[src/rtl/usb_kbd_pkg.sv]
// usb_kbd_pkg: shared types, usage constants and report helpers for the
// USB boot-keyboard event scanner.
package usb_kbd_pkg;

    localparam int REPORT_BYTES = 8;
    localparam int KEY_BASE     = 2;  // first usage byte in the report
    localparam int KEY_SLOTS    = 6;

    localparam logic [7:0] USAGE_NONE     = 8'h00;
    localparam logic [7:0] USAGE_ROLLOVER = 8'h01;
    localparam logic [7:0] USAGE_MOD_BASE = 8'hE0;

    typedef struct packed {
        logic       pressed;
        logic [7:0] usage;
    } kbd_event_t;

    typedef enum logic [2:0] {
        ST_IDLE,
        ST_MOD,
        ST_REL,
        ST_PRS,
        ST_COMMIT
    } scan_state_t;

    // Usage byte held in key slot s (0..5).
    function automatic logic [7:0] slot(input logic [8*REPORT_BYTES-1:0] r, input int s);
        return r[8*(s+KEY_BASE) +: 8];
    endfunction

    // True when usage u sits in any key slot of r.
    function automatic logic has_usage(input logic [8*REPORT_BYTES-1:0] r, input logic [7:0] u);
        logic hit;
        hit = 1'b0;
        for (int s = 0; s < KEY_SLOTS; s++)
            if (slot(r, s) == u) hit = 1'b1;
        return hit;
    endfunction

    // True when slot s is the first occurrence of its usage, so duplicates act as one key.
    function automatic logic first_use(input logic [8*REPORT_BYTES-1:0] r, input int s);
        logic dup;
        dup = 1'b0;
        for (int j = 0; j < KEY_SLOTS; j++)
            if (j < s && slot(r, j) == slot(r, s)) dup = 1'b1;
        return !dup;
    endfunction

    // Phantom-state report: every key slot reports ErrorRollOver.
    function automatic logic is_rollover(input logic [8*REPORT_BYTES-1:0] r);
        logic all;
        all = 1'b1;
        for (int s = 0; s < KEY_SLOTS; s++)
            if (slot(r, s) != USAGE_ROLLOVER) all = 1'b0;
        return all;
    endfunction

endpackage

[src/rtl/usb_kbd_fifo.sv]
// usb_kbd_fifo: synchronous first-word-fall-through FIFO with occupancy count.
// A push into a full FIFO is accepted when a pop happens in the same cycle.
module usb_kbd_fifo #(
    parameter int WIDTH = 9,
    parameter int DEPTH = 16
) (
    input  logic                       clk,
    input  logic                       rst_n,
    input  logic                       push,
    input  logic [WIDTH-1:0]           push_data,
    input  logic                       pop,
    output logic [WIDTH-1:0]           head,
    output logic                       valid,
    output logic                       full,
    output logic [$clog2(DEPTH):0]     count
);
    localparam int AW = $clog2(DEPTH);

    logic [WIDTH-1:0] mem [DEPTH];
    logic [AW-1:0]    wr_ptr, rd_ptr;
    logic             pop_ok, push_ok;

    assign valid   = (count != '0);
    assign full    = (count == (AW+1)'(DEPTH));
    assign pop_ok  = pop && valid;
    assign push_ok = push && (!full || pop_ok);
    // Hold the head at zero while empty so nothing stale is presented.
    assign head    = valid ? mem[rd_ptr] : '0;

    // Storage write; contents need no reset because count gates the head.
    always_ff @(posedge clk) begin
        if (push_ok) mem[wr_ptr] <= push_data;
    end

    // Pointer and occupancy bookkeeping.
    always_ff @(posedge clk or negedge rst_n) begin
        if (!rst_n) begin
            wr_ptr <= '0;
            rd_ptr <= '0;
            count  <= '0;
        end else begin
            if (push_ok) wr_ptr <= wr_ptr + 1'b1;
            if (pop_ok)  rd_ptr <= rd_ptr + 1'b1;
            if (push_ok && !pop_ok)      count <= count + 1'b1;
            else if (!push_ok && pop_ok) count <= count - 1'b1;
        end
    end

endmodule

[src/rtl/usb_kbd_events.sv]
// usb_kbd_events: diffs successive HID boot keyboard reports and queues
// press/release events for the CPU. Optional auto-repeat is enabled by
// defining USB_KBD_REPEAT_EN.
module usb_kbd_events
    import usb_kbd_pkg::*;
#(
    parameter int FIFO_DEPTH    = 16,
    parameter int REPEAT_DELAY  = 12_500_000,
    parameter int REPEAT_PERIOD = 2_500_000
) (
    input  logic                          clk,
    input  logic                          reset_n_i,
    input  logic [63:0]                   usb_report_i,
    input  logic                          usb_report_valid_i,
    input  logic                          evt_rd_i,
    output logic [8:0]                    evt_data_o,
    output logic                          evt_valid_o,
    output logic [$clog2(FIFO_DEPTH):0]   evt_count_o,
    output logic                          busy_o
);
    if (FIFO_DEPTH < 4 || (FIFO_DEPTH & (FIFO_DEPTH - 1)) != 0 ||
        REPEAT_DELAY < 1 || REPEAT_PERIOD < 1) begin : g_bad_cfg
        $error("usb_kbd_events: illegal parameter set");
    end

    logic [2:0]   sync_q;
    logic         rpt_edge;
    logic [63:0]  pend, cur, prev;
    logic         pend_vld;
    scan_state_t  state;
    logic [2:0]   idx;
    logic         step_emit, fifo_full, fifo_ready, scan_push, stall;
    kbd_event_t   step_evt, push_evt;
    logic         rpt_fire;
    kbd_event_t   rpt_evt;

    assign rpt_edge = sync_q[1] & ~sync_q[2];
    assign busy_o   = (state != ST_IDLE);

    // Two-flop synchroniser plus one delay stage for edge detection.
    always_ff @(posedge clk or negedge reset_n_i) begin
        if (!reset_n_i) sync_q <= '0;
        else            sync_q <= {sync_q[1:0], usb_report_valid_i};
    end

    // Pending slot: newest report wins; a capture beats a same-cycle consume.
    always_ff @(posedge clk or negedge reset_n_i) begin
        if (!reset_n_i) begin
            pend     <= '0;
            pend_vld <= 1'b0;
        end else if (rpt_edge) begin
            pend     <= usb_report_i;
            pend_vld <= 1'b1;
        end else if (state == ST_IDLE) begin
            pend_vld <= 1'b0;
        end
    end

    // Decide whether the current scan step produces an event.
    always_comb begin
        step_emit = 1'b0;
        step_evt  = '0;
        case (state)
            ST_MOD: begin
                step_emit = prev[idx] != cur[idx];
                step_evt  = '{pressed: cur[idx], usage: USAGE_MOD_BASE | {5'b0, idx}};
            end
            ST_REL: begin
                step_evt  = '{pressed: 1'b0, usage: slot(prev, int'(idx))};
                step_emit = step_evt.usage != USAGE_NONE && first_use(prev, int'(idx)) &&
                            !has_usage(cur, step_evt.usage);
            end
            ST_PRS: begin
                step_evt  = '{pressed: 1'b1, usage: slot(cur, int'(idx))};
                step_emit = step_evt.usage != USAGE_NONE && first_use(cur, int'(idx)) &&
                            !has_usage(prev, step_evt.usage);
            end
            default: ;
        endcase
    end

    assign fifo_ready = !fifo_full || evt_rd_i;
    assign stall      = step_emit && !fifo_ready;
    assign scan_push  = step_emit && fifo_ready;
    assign push_evt   = rpt_fire ? rpt_evt : step_evt;

    // Scanner: modifiers, then releases, then presses, then commit.
    always_ff @(posedge clk or negedge reset_n_i) begin
        if (!reset_n_i) begin
            state <= ST_IDLE;
            idx   <= '0;
            cur   <= '0;
            prev  <= '0;
        end else begin
            case (state)
                ST_IDLE: begin
                    idx <= '0;
                    if (pend_vld && !is_rollover(pend)) begin
                        cur   <= pend;
                        state <= ST_MOD;
                    end
                end
                ST_MOD: if (!stall) begin
                    idx <= idx + 1'b1;
                    if (idx == 3'd7) begin
                        idx   <= '0;
                        state <= ST_REL;
                    end
                end
                ST_REL: if (!stall) begin
                    idx <= idx + 1'b1;
                    if (idx == 3'd5) begin
                        idx   <= '0;
                        state <= ST_PRS;
                    end
                end
                ST_PRS: if (!stall) begin
                    idx <= idx + 1'b1;
                    if (idx == 3'd5) begin
                        idx   <= '0;
                        state <= ST_COMMIT;
                    end
                end
                ST_COMMIT: begin
                    prev  <= cur;
                    state <= ST_IDLE;
                end
                default: state <= ST_IDLE;
            endcase
        end
    end

`ifdef USB_KBD_REPEAT_EN
    logic [7:0]  rpt_key, rpt_last;
    logic        rpt_on, rpt_new;
    logic [31:0] rpt_cnt;

    assign rpt_evt  = '{pressed: 1'b1, usage: rpt_key};
    assign rpt_fire = rpt_on && rpt_cnt == '0 && state == ST_IDLE && !fifo_full;

    // Auto-repeat timer: armed by the last new key press, cancelled on its release.
    always_ff @(posedge clk or negedge reset_n_i) begin
        if (!reset_n_i) begin
            rpt_key  <= '0;
            rpt_last <= '0;
            rpt_on   <= 1'b0;
            rpt_new  <= 1'b0;
            rpt_cnt  <= '0;
        end else begin
            if (state == ST_PRS && scan_push && step_evt.usage < USAGE_MOD_BASE) begin
                rpt_last <= step_evt.usage;
                rpt_new  <= 1'b1;
            end
            if (state == ST_COMMIT) begin
                rpt_new <= 1'b0;
                if (rpt_new) begin
                    rpt_key <= rpt_last;
                    rpt_on  <= 1'b1;
                    rpt_cnt <= 32'(REPEAT_DELAY - 1);
                end else if (rpt_on && !has_usage(cur, rpt_key)) begin
                    rpt_on <= 1'b0;
                end
            end else if (rpt_on) begin
                // A missed slot (scan busy or FIFO full) is skipped, not queued.
                if (rpt_cnt == '0) rpt_cnt <= 32'(REPEAT_PERIOD - 1);
                else               rpt_cnt <= rpt_cnt - 1'b1;
            end
        end
    end
`else
    assign rpt_fire = 1'b0;
    assign rpt_evt  = '0;
`endif

    usb_kbd_fifo #(
        .WIDTH (9),
        .DEPTH (FIFO_DEPTH)
    ) u_fifo (
        .clk       (clk),
        .rst_n     (reset_n_i),
        .push      (scan_push | rpt_fire),
        .push_data (push_evt),
        .pop       (evt_rd_i),
        .head      (evt_data_o),
        .valid     (evt_valid_o),
        .full      (fifo_full),
        .count     (evt_count_o)
    );

endmodule

[config.mk]
export PLATFORM = ihp-sg13g2
export DESIGN_NAME = usb_kbd_events
export DESIGN_NICKNAME = d
export VERILOG_FILES = /design/src/rtl/usb_kbd_pkg.sv /design/src/rtl/usb_kbd_fifo.sv /design/src/rtl/usb_kbd_events.sv
export SDC_FILE = /design/constraint.sdc
export NUM_CORES = 1
export LEC_CHECK = 0
export ABC_AREA = 1
export BUFFER_PORTS_ARGS = -buffer_cell sg13g2_buf_2
export CAP_MARGIN = 10
export CORE_UTILIZATION = 40
export CTS_CLUSTER_SIZE = 5
export DETAILED_ROUTE_END_ITERATION = 8
export GPL_TIMING_DRIVEN = 1
export SLEW_MARGIN = 25
export SYNTH_ARGS = -nofsm -noshare
export SYNTH_HDL_FRONTEND = slang
export SYNTH_SLANG_ARGS = --single-unit
export TNS_END_PERCENT = 20
[constraint.sdc]
create_clock -name clk -period 7.3 [get_ports clk]
set_clock_uncertainty 0.2 [all_clocks]
set_input_delay 0.73 -clock clk [delete_from_list [all_inputs] [get_ports clk]]
set_output_delay 0.73 -clock clk [all_outputs]
set_load 0.02 [all_outputs]
---- After elaboration in Yosys (flattened, before gate mapping) ----
Memory sizes are Yosys's and may differ from the RTL's.
Index checks and enable logic that the tools add are counted.
storage, ports and cells
  input port bits ......................... 68
  RAM bits ................................ 144
  output and inout port bits .............. 16
  register bits ........................... 215
  word-level logic and storage cells ...... 181
  memories ................................ 1
memories
  memory      depth  width  read ports  clocked after memory_dff  wr ports  line                RTL
  u_fifo.mem  16     9      1           0                         1         usb_kbd_fifo.sv:19  logic [WIDTH-1:0] mem [DEPTH];
operators by class
  bitwise logic cells ..................... 2
  magnitude comparators ................... 7
  equal/unequal tests ..................... 46
  $add $sub $neg .......................... 6
  shift operators ......................... 2
  multiplexer cells ....................... 61
  reduce and logical (&&, ||, !) cells .... 46
operator list
  operator             number
  $eq 8x8->1           24
  $shiftx 64x32->8     1
  $shiftx 64x8->8      1
  $ne 8x1->1 const B   6
  $mux 1               41
  $mux 3               11
  $pmux 9 s3           1
  $logic_and 1x1->1    23
  $reduce_bool 8->1    2
  $ne 2x2->1 const B   7
  $pmux 3 s4           1
  $mux 5               2
  $eq 3x3->1 const B   3
  $logic_not 1->1      9
  $mux 9               1
  $pmux 3 s3           1
  $add 4x1->4 const B  2
  $lt 3x7->1 const B   1
  $reduce_and 7->1     1
  $bmux 1 s3           2
  $eq 3x2->1 const B   2
  $lt 1x3->1 const A   2
  $lt 2x3->1 const A   2
  $lt 3x3->1 const A   2
  other kinds (19)     22

---- Depth between registers and ports, before layout ----
Gate-level depths: netlist of run 1.
  word-level depth ........................ 21
  mapped depth ............................ 31
  mapped depth without buffers ............ 25

---- Hierarchy ----
A second synthesis of run 1 with hierarchy kept.
unflattened totals
  cells, all modules ...................... 2427
  area, all modules ....................... 34561.7 um^2
by module, submodules not included
  module          area an instance (um^2)  seq. area each (um^2)  instances  cells each
  usb_kbd_events  21019.6                  8720.0                 1          1576
  usb_kbd_fifo    13542.1                  7691.2                 1          851

---- Least setup slack after synthesis of run 1 ----
Ideal clock, no wire load.
  path kind ............................... reg-to-reg
  from .................................... reg idx[1]
  to ...................................... mem u_fifo.mem[10][8]
  buffers on the path ..................... 7
  period minus slack after synthesis ...... 2415 ps
  data required time ...................... 6970 ps
  slack ................................... 4885 ps
  stages on the path, launching flop included .. 27
  arrival ................................. 2084 ps
  setup time .............................. 130 ps
  cell sequence ........................... dfrbpq_1 -> buf_16 -> buf_16 -> nor2_2 -> buf_8 -> nand3_1 -> nor2b_2 -> nand2_2 -> buf_8 -> buf_16 -> xnor2_1 -> nor2_1 -> nand2_2 -> nor2_2 -> nor2_2 -> nand2_2 -> nor2_2 -> nand3_1 -> nand2_2 -> nand2_2 -> inv_4 -> nand2_2 -> nor2_2 -> nand2_2 -> buf_8 -> buf_16 -> o21ai_1
on the way
  word-level cells in the longest chain between the ends .. 19
  elaborated cells between the ends (all ways) .. 94
  those cells by class .................... 1 x add/sub; 6 x order compare; 25 x eq/ne; 2 x shift; 36 x mux; 24 x reduce/logical
ends and longest elaborated chain
  what                                                 line                                        RTL
  start, declared                                      usb_kbd_events.sv:31                        logic [2:0] idx;
  start signal, assigned                               usb_kbd_events.sv:104                       idx <= idx + 1'b1;
  start signal, assigned                               usb_kbd_events.sv:111                       idx <= idx + 1'b1;
  start signal, assigned                               usb_kbd_events.sv:118                       idx <= idx + 1'b1;
  $add 3x2->4                                          usb_kbd_pkg.sv:28                           return r[8*(s+KEY_BASE) +: 8];
  $shiftx 64x8->8 or $shiftx 64x32->8 (tied branches)  usb_kbd_pkg.sv:28
  $eq 8x8->1                                           usb_kbd_pkg.sv:45                           if (j < s && slot(r, j) == slot(r, s)) dup = 1'b1;
  $logic_and 1x1->1                                    usb_kbd_pkg.sv:45
  $mux 1 (6 in a row)                                  usb_kbd_pkg.sv:45
  $mux 1                                               usb_kbd_events.sv:63                        case (state)
  $logic_not 1->1                                      usb_kbd_pkg.sv:46                           return !dup;
  $logic_and 1x1->1 (on tied branches) (2 in a row)    usb_kbd_events.sv:75, usb_kbd_events.sv:70
  $pmux 1 s3                                           usb_kbd_events.sv:63
  $logic_and 1x1->1                                    usb_kbd_events.sv:84                        assign scan_push = step_emit && fifo_ready;
  $logic_and 1x1->1                                    usb_kbd_fifo.sv:26                          assign push_ok = push && (!full || pop_ok);
  $mux 1                                               usb_kbd_fifo.sv:32                          if (push_ok) mem[wr_ptr] <= push_data;
  $mux 1 (implied by the code)                         usb_kbd_fifo.sv:32
  end, declared                                        usb_kbd_fifo.sv:19
Parallel ways exist; a longest one is shown, timed or not. The select of a mux whose other input is x is not followed.

---- Worst setup path after layout of run 1 ----
  from .................................... reg idx[1]
  to ...................................... mem u_fifo.mem[3][6]
The elaborated chain is that of the path after synthesis.

==> results of run 1 <==
==> timing repair <==
action	CTS	global route
endpoints found under the hold margin	1	0
endpoints found under the setup margin	0	0
hold buffers	1	0
==> critical path: cells and delay by family (launching register included) <==
kind	cells	cell delay, ps
AND/OR/NAND/NOR	18	2250
AO/OA/AOI/OAI	2	180
flip-flops	1	250
buffers and inverters	7	1320
==> synth_stat cells, types with 14 or more instances <==
cell / instances
a21oi_1: 138
a22oi_1: 21
buf_1: 146
buf_16: 16
buf_4: 23
buf_8: 45
dfrbpq_1: 335
inv_1: 177
mux2_1: 20
nand2_1: 548
nand2_2: 45
nand2b_1: 62
nand3_1: 177
nand4_1: 31
nor2_1: 223
nor2_2: 30
nor2b_1: 17
nor3_1: 14
o21ai_1: 243
xnor2_1: 116
xor2_1: 15
==> layer usage <==
metal | vias to the layer above | global-route usage | wire length, um
Metal5 | - | 0 | 110
Metal4 | 11 | 0.00593 | 4940
Metal3 | 659 | 0.151 | 35900
Metal2 | 7837 | 0.205 | 36600
Metal1 | 8556 | - | -
==> registers in the layout, indices dropped and copies added, names as in the netlist <==
name	cells
cur	56
u_fifo.mem	144
sync_q	3
prev	56
u_fifo.count	5
pend_vld	1
state	3
idx	3
u_fifo.wr_ptr	4
u_fifo.rd_ptr	4
pend	56
==> worst max-delay path by stage <==
stage / slack [ps] / end / depth (start not counted) / from
after floorplan: 4890 / u_fifo.mem[10][8] / 26 / idx[1]
after global placement: 3020 / u_fifo.mem[1][7] / 27 / idx[1]
after detailed placement: 2960 / u_fifo.mem[1][7] / 27 / idx[1]
after CTS: 2950 / u_fifo.mem[1][7] / 27 / idx[1]
after global routing: 2600 / u_fifo.mem[1][5] / 27 / idx[1]
final: 2970 / u_fifo.mem[3][6] / 27 / idx[1]
==> cell type report <==
class | instances | area [um2]
clock buffer | 97 | 4400
fill | 5349 | 49200
inverter | 186 | 1070
multi-input combinational | 1722 | 15400
sequential | 335 | 16400
tie | 144 | 1050
timing repair buffer | 272 | 2120
==> metrics by stage <==
step           cell area (um2)  instances  power, mW  setup WS [ps]
2_1_floorplan            37200       2625       6.79           4890
3_3_place_gp             36100       2658       7.34           3020
3_5_place_dp             36100       2658       7.42           2960
4_1_cts                  40500       2756       10.1           2950
5_1_grt                  40500       2756       10.7           2600
6_report                 40500       2756       10.1           2970
==> kinds of logic (layout without fill, tap and decap cells) <==
logic type	after synthesis	in the layout	share of synthesized area
flops	335	335	0.454
compound gates	412	412	0.106
other cells	1	144	0.000201
buf+inv	424	555	0.119
simple gates	1159	1159	0.258
xor+xnor	131	131	0.0526
mux	20	20	0.0100
==> where the power goes <==
part | total [mW] | switching [mW] | internal [mW]
Clock | 2.64 | 0.715 | 1.92
Combinational | 3.71 | 2.43 | 1.28
Sequential | 3.80 | 0.393 | 3.41
Total | 10.1 | 3.54 | 6.60
==> results.json, run 1 <==
{
  "grt_pass1_wl_mm": 118,
  "syn-mean-instance-area_um2": 14.6,
  "htree_num_levels": 4,
  "regToRegStartpoint": "idx[1]",
  "cp.arrival_ps": 4320,
  "die_h_um": 336,
  "gr-total-overflow": 0,
  "yosysWarningCount": 1,
  "final_cell_mix": "nand2_1, dfrbpq_1, o21ai_1",
  "mostFrequentLayoutCell": "nand2_1",
  "synth-seq-cells": 335,
  "yosysSeqAreaShare": 0.454,
  "fanout_violations": 1,
  "rr_worst_depth": 27,
  "worstHoldStart": "sync_q[1]",
  "setup_viol": 0,
  "cts-root-buf": "buf_16",
  "final_util": 0.451,
  "hold_violations": 0,
  "min_path_type": "reg -> reg",
  "synthTopCellsByArea": "dfrbpq_1, nand2_1, o21ai_1, xnor2_1, nor2_1",
  "synth_flop_cell": "dfrbpq_1",
  "max_freq_ghz": 0.231,
  "rows": 79,
  "rrSetupSlack_ps": 2970,
  "antenna_found_initial": 0,
  "grt_pass1_vias": 16800,
  "core_region_area_um2": 89700,
  "fin_tns_setup_ps": 0,
  "die_area_um2": 113000,
  "p_per_area_nw_per_um2": 251,
  "timing.max_cap.violations": 0,
  "cts_tree": "built",
  "via_per_inst": 6.19,
  "cts.sinks": 335,
  "violations": "fanout limit",
  "crit_path_start_kind": "register",
  "fin_crit_ps": 4330,
  "die_x_um": 336,
  "initial_core_util": 0.403,
  "post-cts-setup-buffers": 0,
  "firstDrtPassIters": 5,
  "grt_max_degree": 17,
  "cts_buffers": 84,
  "cp_max_fo": 8,
  "drive_above_1_share": 0.0951,
  "hold_path_depth": 0,
  "worst_hold_path.endpoint": "sync_q[2]",
  "critPathMaxStageDelay_ps": 530,
  "whs_ps": 19.0,
  "portBuffers": 75,
  "vias": 17100,
  "tightest_slew_ps": 861,
  "area_growth_pct": 11.9,
  "wl_per_cell_um": 28.2,
  "critPathRequiredTime_ps": 7280,
  "irDropWorstVdd_uv": 12000,
  "crit_type": "reg -> reg",
  "final_nets": 2813,
  "slew_violations": 0,
  "critPathCaptureType": "register",
  "hpwl_mm": 59.6,
  "gp_congestion": 0.521,
  "worstReg2RegEnd": "u_fifo.mem[3][6]",
  "antenna_cells": 0,
  "p_leak_nw": 3330,
  "drc": 0,
  "rsz0062_at_grt": "false",
  "crit_slowest_cell": "nand3_1",
  "clockBufferDepth": 3,
  "cts_resized": 0,
  "fin_crit_sh": 0.593,
  "routed_wl_mm": 77.6,
  "ant_nets": 0,
  "num_tap_cells": 0,
  "syn_inst": 2482,
  "grtUsageTotal": 0.0893,
  "clk_pin_slew_worst_paths_ps": 20,
  "max_slew_margin": 0.657,
  "cp_common_cell": "nor2_1",
  "io_pins": 84,
  "yosys.area.top_type_share": 0.454,
  "status": "finished with violations",
  "drtIter0Drc": 1055,
  "netlist-cell-type-count": 34,
  "clkLatencyLatePin_ps": 340,
  "synth_area_um2": 36200,
  "synth_top_area_cell": "dfrbpq_1"
}
Power figures use the tool's default switching activity.
==> run 2: changes to the inputs <==
==> constraint.sdc (replaced) <==
create_clock -name clk -period 3.56 [get_ports clk]
set_clock_uncertainty 0.2 [all_clocks]
set_input_delay 0.356 -clock clk [delete_from_list [all_inputs] [get_ports clk]]
set_output_delay 0.356 -clock clk [all_outputs]
set_load 0.02 [all_outputs]
==> results.json, run 2 (same netlist as run 1, synthesis figures left out) <==
{
  "regToRegStartpoint": "idx[2]",
  "grt_pass1_vias": 17100,
  "p_per_area_nw_per_um2": 505,
  "top_register": "u_fifo.mem",
  "firstDrtPassIters": 5,
  "routed_wl_mm": 79.5,
  "final_nets": 2929,
  "clkLatencyLatePin_ps": 330,
  "p_total_mw": 21.3,
  "area_growth_pct": 16.4,
  "antenna_found_initial": 0,
  "final_cell_mix": "nand2_1, dfrbpq_1, o21ai_1",
  "clk_pin_slew_worst_paths_ps": 20,
  "hold_violations": 0,
  "die_area_um2": 113000,
  "grt_max_degree": 17,
  "cts-root-buf": "buf_16",
  "ant_nets": 0,
  "drc": 0,
  "largest_reg_flops": 144,
  "hpwl_mm": 61.4,
  "wl_per_cell_um": 27.7,
  "use_metal3": 0.154,
  "num_tap_cells": 0,
  "slew_violations": 0,
  "fin_crit_ps": 3480,
  "core_region_area_um2": 89700,
  "p_leak_nw": 3260,
  "drtIter0Drc": 1065,
  "drive_above_1_share": 0.108,
  "cts.sinks": 335,
  "fin_tns_setup_ps": 0,
  "gr-total-overflow": 0,
  "antenna_cells": 0,
  "fanout_violations": 1,
  "initial_core_util": 0.403,
  "irDropWorstVdd_uv": 27800,
  "via_per_inst": 6.04,
  "max_freq_ghz": 0.287,
  "tightest_slew_ps": 756,
  "num-fill-cells": 5209,
  "multi_input_area_um2": 15500,
  "timing.max_cap.violations": 0,
  "max_slew_margin": 0.698,
  "cts_tree": "built",
  "crit_path_start_kind": "register",
  "setup_viol": 0,
  "use_metal4": 0.00656,
  "seq_area_um2": 16400,
  "cp.arrival_ps": 3480,
  "clockBufferDepth": 3,
  "rows": 79,
  "mostFrequentLayoutCell": "nand2_1",
  "crit_type": "reg -> reg",
  "timing.critical_path.from": "idx[2]",
  "worstHoldStart": "sync_q[1]",
  "grt_pass1_wl_mm": 120,
  "min_path_type": "reg -> reg",
  "die_h_um": 336,
  "io_pins": 84,
  "critPathCaptureType": "register",
  "critPathRequiredTime_ps": 3550,
  "htree_num_levels": 4,
  "violations": "fanout limit",
  "rsz0062_at_grt": "false",
  "cts_buffers": 84,
  "grt_use_metal2": 0.209,
  "top_usage_layer": "Metal2",
  "vias": 17400,
  "portBuffers": 75,
  "die_x_um": 336,
  "status": "finished with violations",
  "grtUsageTotal": 0.0914,
  "gp_congestion": 0.542,
  "fin_crit_sh": 0.979,
  "cp_max_fo": 8
}
==> run 2: cell count changes in the layout (fill, tap and decap cells not counted) <==
cell and delta:
nand2_1 -1, nor2_1 -1, dlygate4sd3_1 +56, buf_8 +8, buf_4 +17, nand2_2 +1, nor2_2 +1, buf_1 +15
buf_2 +20
==> run 2: timing repair <==
item | in CTS | in global routing
resized for setup | 0 | 5
setup buffers | 0 | 7
endpoints found under the setup margin | 0 | 24
hold endpoints to repair | 57 | 0
hold buffers | 57 | 0
==> run 2: per-stage QoR <==
step / cells / util / setup slack [ps] / hold slack (ps) / cell area, um2
floorplan: 2625 / - / 1150 / -16.4 / 37200
global placement: 2712 / 0.409 / 213 / -10.1 / 36700
detailed placement: 2712 / 0.409 / 175 / -1.58 / 36700
CTS: 2866 / 0.469 / 136 / 3.27 / 42100
global route: 2872 / 0.470 / 1.27 / 2.37 / 42100
finish: 2872 / 0.470 / 75.7 / 3.01 / 42100
==> run 2: final timing paths <==
path,endpoint,slack (ps),cells past startpoint
max in group asynchronous,prev[19],2090,6
min in group asynchronous,pend[54],230,2
min reg2reg,sync_q[2],3,0
min,sync_q[2],3,0
max,u_fifo.count[2],80,24
max reg2reg,u_fifo.count[2],80,24
==> run 2: layer usage <==
layer   part of all wire  vias to the layer above  wire length, um
Metal5            0.0037                        -              293
Metal2              0.48                     7905            37800
Metal4             0.061                       24             4860
Metal1                 -                     8812                -
Metal3              0.46                      613            36600
==> run 2: layout make-up <==
cell class / instances / share of cell area
Tie cell: 144 / 0.0248
Inverter: 186 / 0.0254
Sequential cell: 335 / 0.389
Timing Repair Buffer: 388 / 0.0892
Clock buffer: 97 / 0.104
Multi-Input combinational cell: 1722 / 0.367
==> run 2: power breakdown <==
part | internal, mW | switching (mW)
Combinational | 2.96 | 5.14
Clock | 3.94 | 1.47
Sequential | 6.98 | 0.794
Total | 13.9 | 7.40
==> run 2: critical path: stages, from the launching register on <==
cell and delay [ps]:
dfrbpq_1 290, buf_1 180, nand3_1 200, buf_2 200, buf_1 110, nor2_1 130, nor2_2 70, nand3_1 50
buf_4 150, buf_1 150, xor2_1 130, nor2_1 50, nand2_1 40, nor2_1 40, nor2_2 80, nand2_2 80
nor2_2 80, nand3_1 180, nand2_2 100, nand3_1 280, inv_1 130, nand2_1 110, a21oi_1 120, xnor2_1 110
a21oi_1 80
==> run 3: changes to the inputs <==
--- a/config.mk
+++ b/config.mk
@@ -8,6 +8,7 @@
 export ABC_AREA = 1
 export BUFFER_PORTS_ARGS = -buffer_cell sg13g2_buf_2
 export CAP_MARGIN = 10
+export CORE_ASPECT_RATIO = 2
 export CORE_UTILIZATION = 40
 export CTS_CLUSTER_SIZE = 5
 export DETAILED_ROUTE_END_ITERATION = 8
==> results.json, run 3 (same netlist as run 1, synthesis figures left out) <==
{
  "fin_ws_ps": 172,
  "hold_path_depth": 0,
  "clk_pin_slew_worst_paths_ps": 20,
  "ant_nets": 0,
  "antenna_found_initial": 0,
  "grt_pass1_wl_mm": 127,
  "gp_congestion": 0.577,
  "cts_buffers": 84,
  "portBuffers": 75,
  "cts-root-buf": "buf_16",
  "dr_wl_metal4_mm": 14.2,
  "cts_tree": "built",
  "critPathRequiredTime_ps": 3550,
  "cts.sinks": 335,
  "hold_violations": 0,
  "p_switching_mw": 7.57,
  "final_nets": 2967,
  "min_path_type": "reg -> reg",
  "htree_num_levels": 4,
  "tightest_slew_ps": 632,
  "grtUsageTotal": 0.0994,
  "fin_crit_ps": 3390,
  "via_per_inst": 6.26,
  "clkLatencyLatePin_ps": 320,
  "p_clk_frac": 0.252,
  "top_register": "u_fifo.mem",
  "crit_type": "reg -> reg",
  "die_h_um": 460,
  "hpwl_mm": 68.4,
  "crit_path_start_kind": "register",
  "power.internal_mw": 14.0,
  "cp.arrival_ps": 3380,
  "critPathCaptureType": "register",
  "routed_wl_mm": 86.3,
  "rows": 112,
  "comb_power_share": 0.388,
  "max_slew_margin": 0.748,
  "antenna_cells": 0,
  "grt_max_degree": 17,
  "wl_metal2_mm": 45.2,
  "whs_ps": 7.87,
  "fanout_violations": 1,
  "timing.max_cap.violations": 0,
  "fin_tns_setup_ps": 0,
  "irDropWorstVdd_uv": 29600,
  "violations": "fanout limit",
  "final_cell_mix": "nand2_1, dfrbpq_1, o21ai_1",
  "rr_worst_depth": 27,
  "mostFrequentLayoutCell": "nand2_1",
  "setup_viol": 0,
  "fin_crit_sh": 0.952,
  "cp_max_fo": 8,
  "grt_pass1_vias": 17200,
  "drive_above_1_share": 0.116,
  "core_region_area_um2": 89800,
  "wl_per_cell_um": 29.7,
  "dp_worst_setup_slack_ps": 133,
  "largest_reg_flops": 144,
  "firstDrtPassIters": 5,
  "seqPwrFrac": 0.361,
  "status": "finished with violations",
  "num_tap_cells": 0,
  "p_leak_nw": 3240,
  "die_area_um2": 114000,
  "io_pins": 84,
  "p_per_area_nw_per_um2": 505,
  "drc": 0,
  "area_growth_pct": 17.8,
  "slew_violations": 0,
  "initial_core_util": 0.403,
  "drtIter0Drc": 1439,
  "clockBufferDepth": 3,
  "die_x_um": 248,
  "netSwitchingFraction": 0.352,
  "gr-total-overflow": 0,
  "vias": 18200,
  "max_freq_ghz": 0.295,
  "dr_wl_metal3_mm": 26.9
}
==> run 3: changes by cell type in the layout (fill, tap and decap cells not counted), moves of 6 or more <==
cell	before	now
buf_4	17	34
buf_1	211	219
buf_2	95	102
buf_8	8	14
==> run 3: per-stage QoR <==
step	power, mW	area [um2]	std cells	utilization
6_report	21.5	42600	2910	0.475
3_5_place_dp	15.8	37200	2748	0.414
2_1_floorplan	13.9	37200	2625	-
3_3_place_gp	15.7	37200	2748	0.414
5_1_grt	22.6	42600	2910	0.475
4_1_cts	21.4	42600	2902	0.474
==> run 3: layout make-up <==
type	instances	area, um2
multi-input cells	1722	15400
clock buffers	97	4400
repair buffers	426	4270
flip-flops and latches	335	16400
inverters	186	1070
fillers	5267	47200
tie cells	144	1050
==> run 3: final timing paths <==
| kind | from | to | slack, ps |
|---|---|---|---|
| max in group asynchronous | reset_n_i | u_fifo.count[4] | 2080 |
| setup reg to reg | idx[0] | u_fifo.mem[12][8] | 170 |
| hold reg to reg | sync_q[1] | sync_q[2] | 8 |
| setup / recovery | idx[0] | u_fifo.mem[12][8] | 170 |
| hold / removal | sync_q[1] | sync_q[2] | 8 |
| min in group asynchronous | reset_n_i | pend[2] | 80 |
==> run 3: what timing repair did <==
action	4_1_cts	5_1_grt
endpoints found under the hold margin	57	0
setup endpoints to repair	0	112
setup buffers	0	9
gates resized for setup	0	4
hold buffers	57	0
==> run 3: power groups by stage <==
stage | Sequential [mW] | Combinational [mW] | Clock, mW
6_report | 7.77 | 8.35 | 5.42
5_1_grt | 7.87 | 9.10 | 5.62
4_1_cts | 7.76 | 8.16 | 5.46
3_5_place_dp | 7.78 | 8.05 | 0
3_3_place_gp | 7.75 | 7.96 | 0
2_1_floorplan | 7.29 | 6.63 | 0
==> run 3: routing by layer <==
metal   vias to the layer above  global-route usage  share of wire
Metal1                     8918                   -              -
Metal2                     8253               0.271           0.52
Metal3                     1013               0.108           0.31
Metal4                       22              0.0420           0.17
Metal5                        -                   0        0.00045
==> run 3: critical path: stages, from the launching register on <==
cell	delay, ps
dfrbpq_2	270
buf_2	140
inv_4	50
buf_1	170
nand2_1	60
a21oi_1	190
nor2_2	210
nand3_1	220
buf_8	160
nand2_1	40
nand2_1	50
nand2_1	50
nor2_1	50
nand2_1	120
nand2_1	80
nor2_1	90
nand2_1	130
nor2_1	100
nor2b_2	70
nand2_2	40
nand2_2	80
inv_4	60
nand2_2	70
nor2_2	150
nand2_2	160
buf_4	140
nand2_1	60
o21ai_1	50
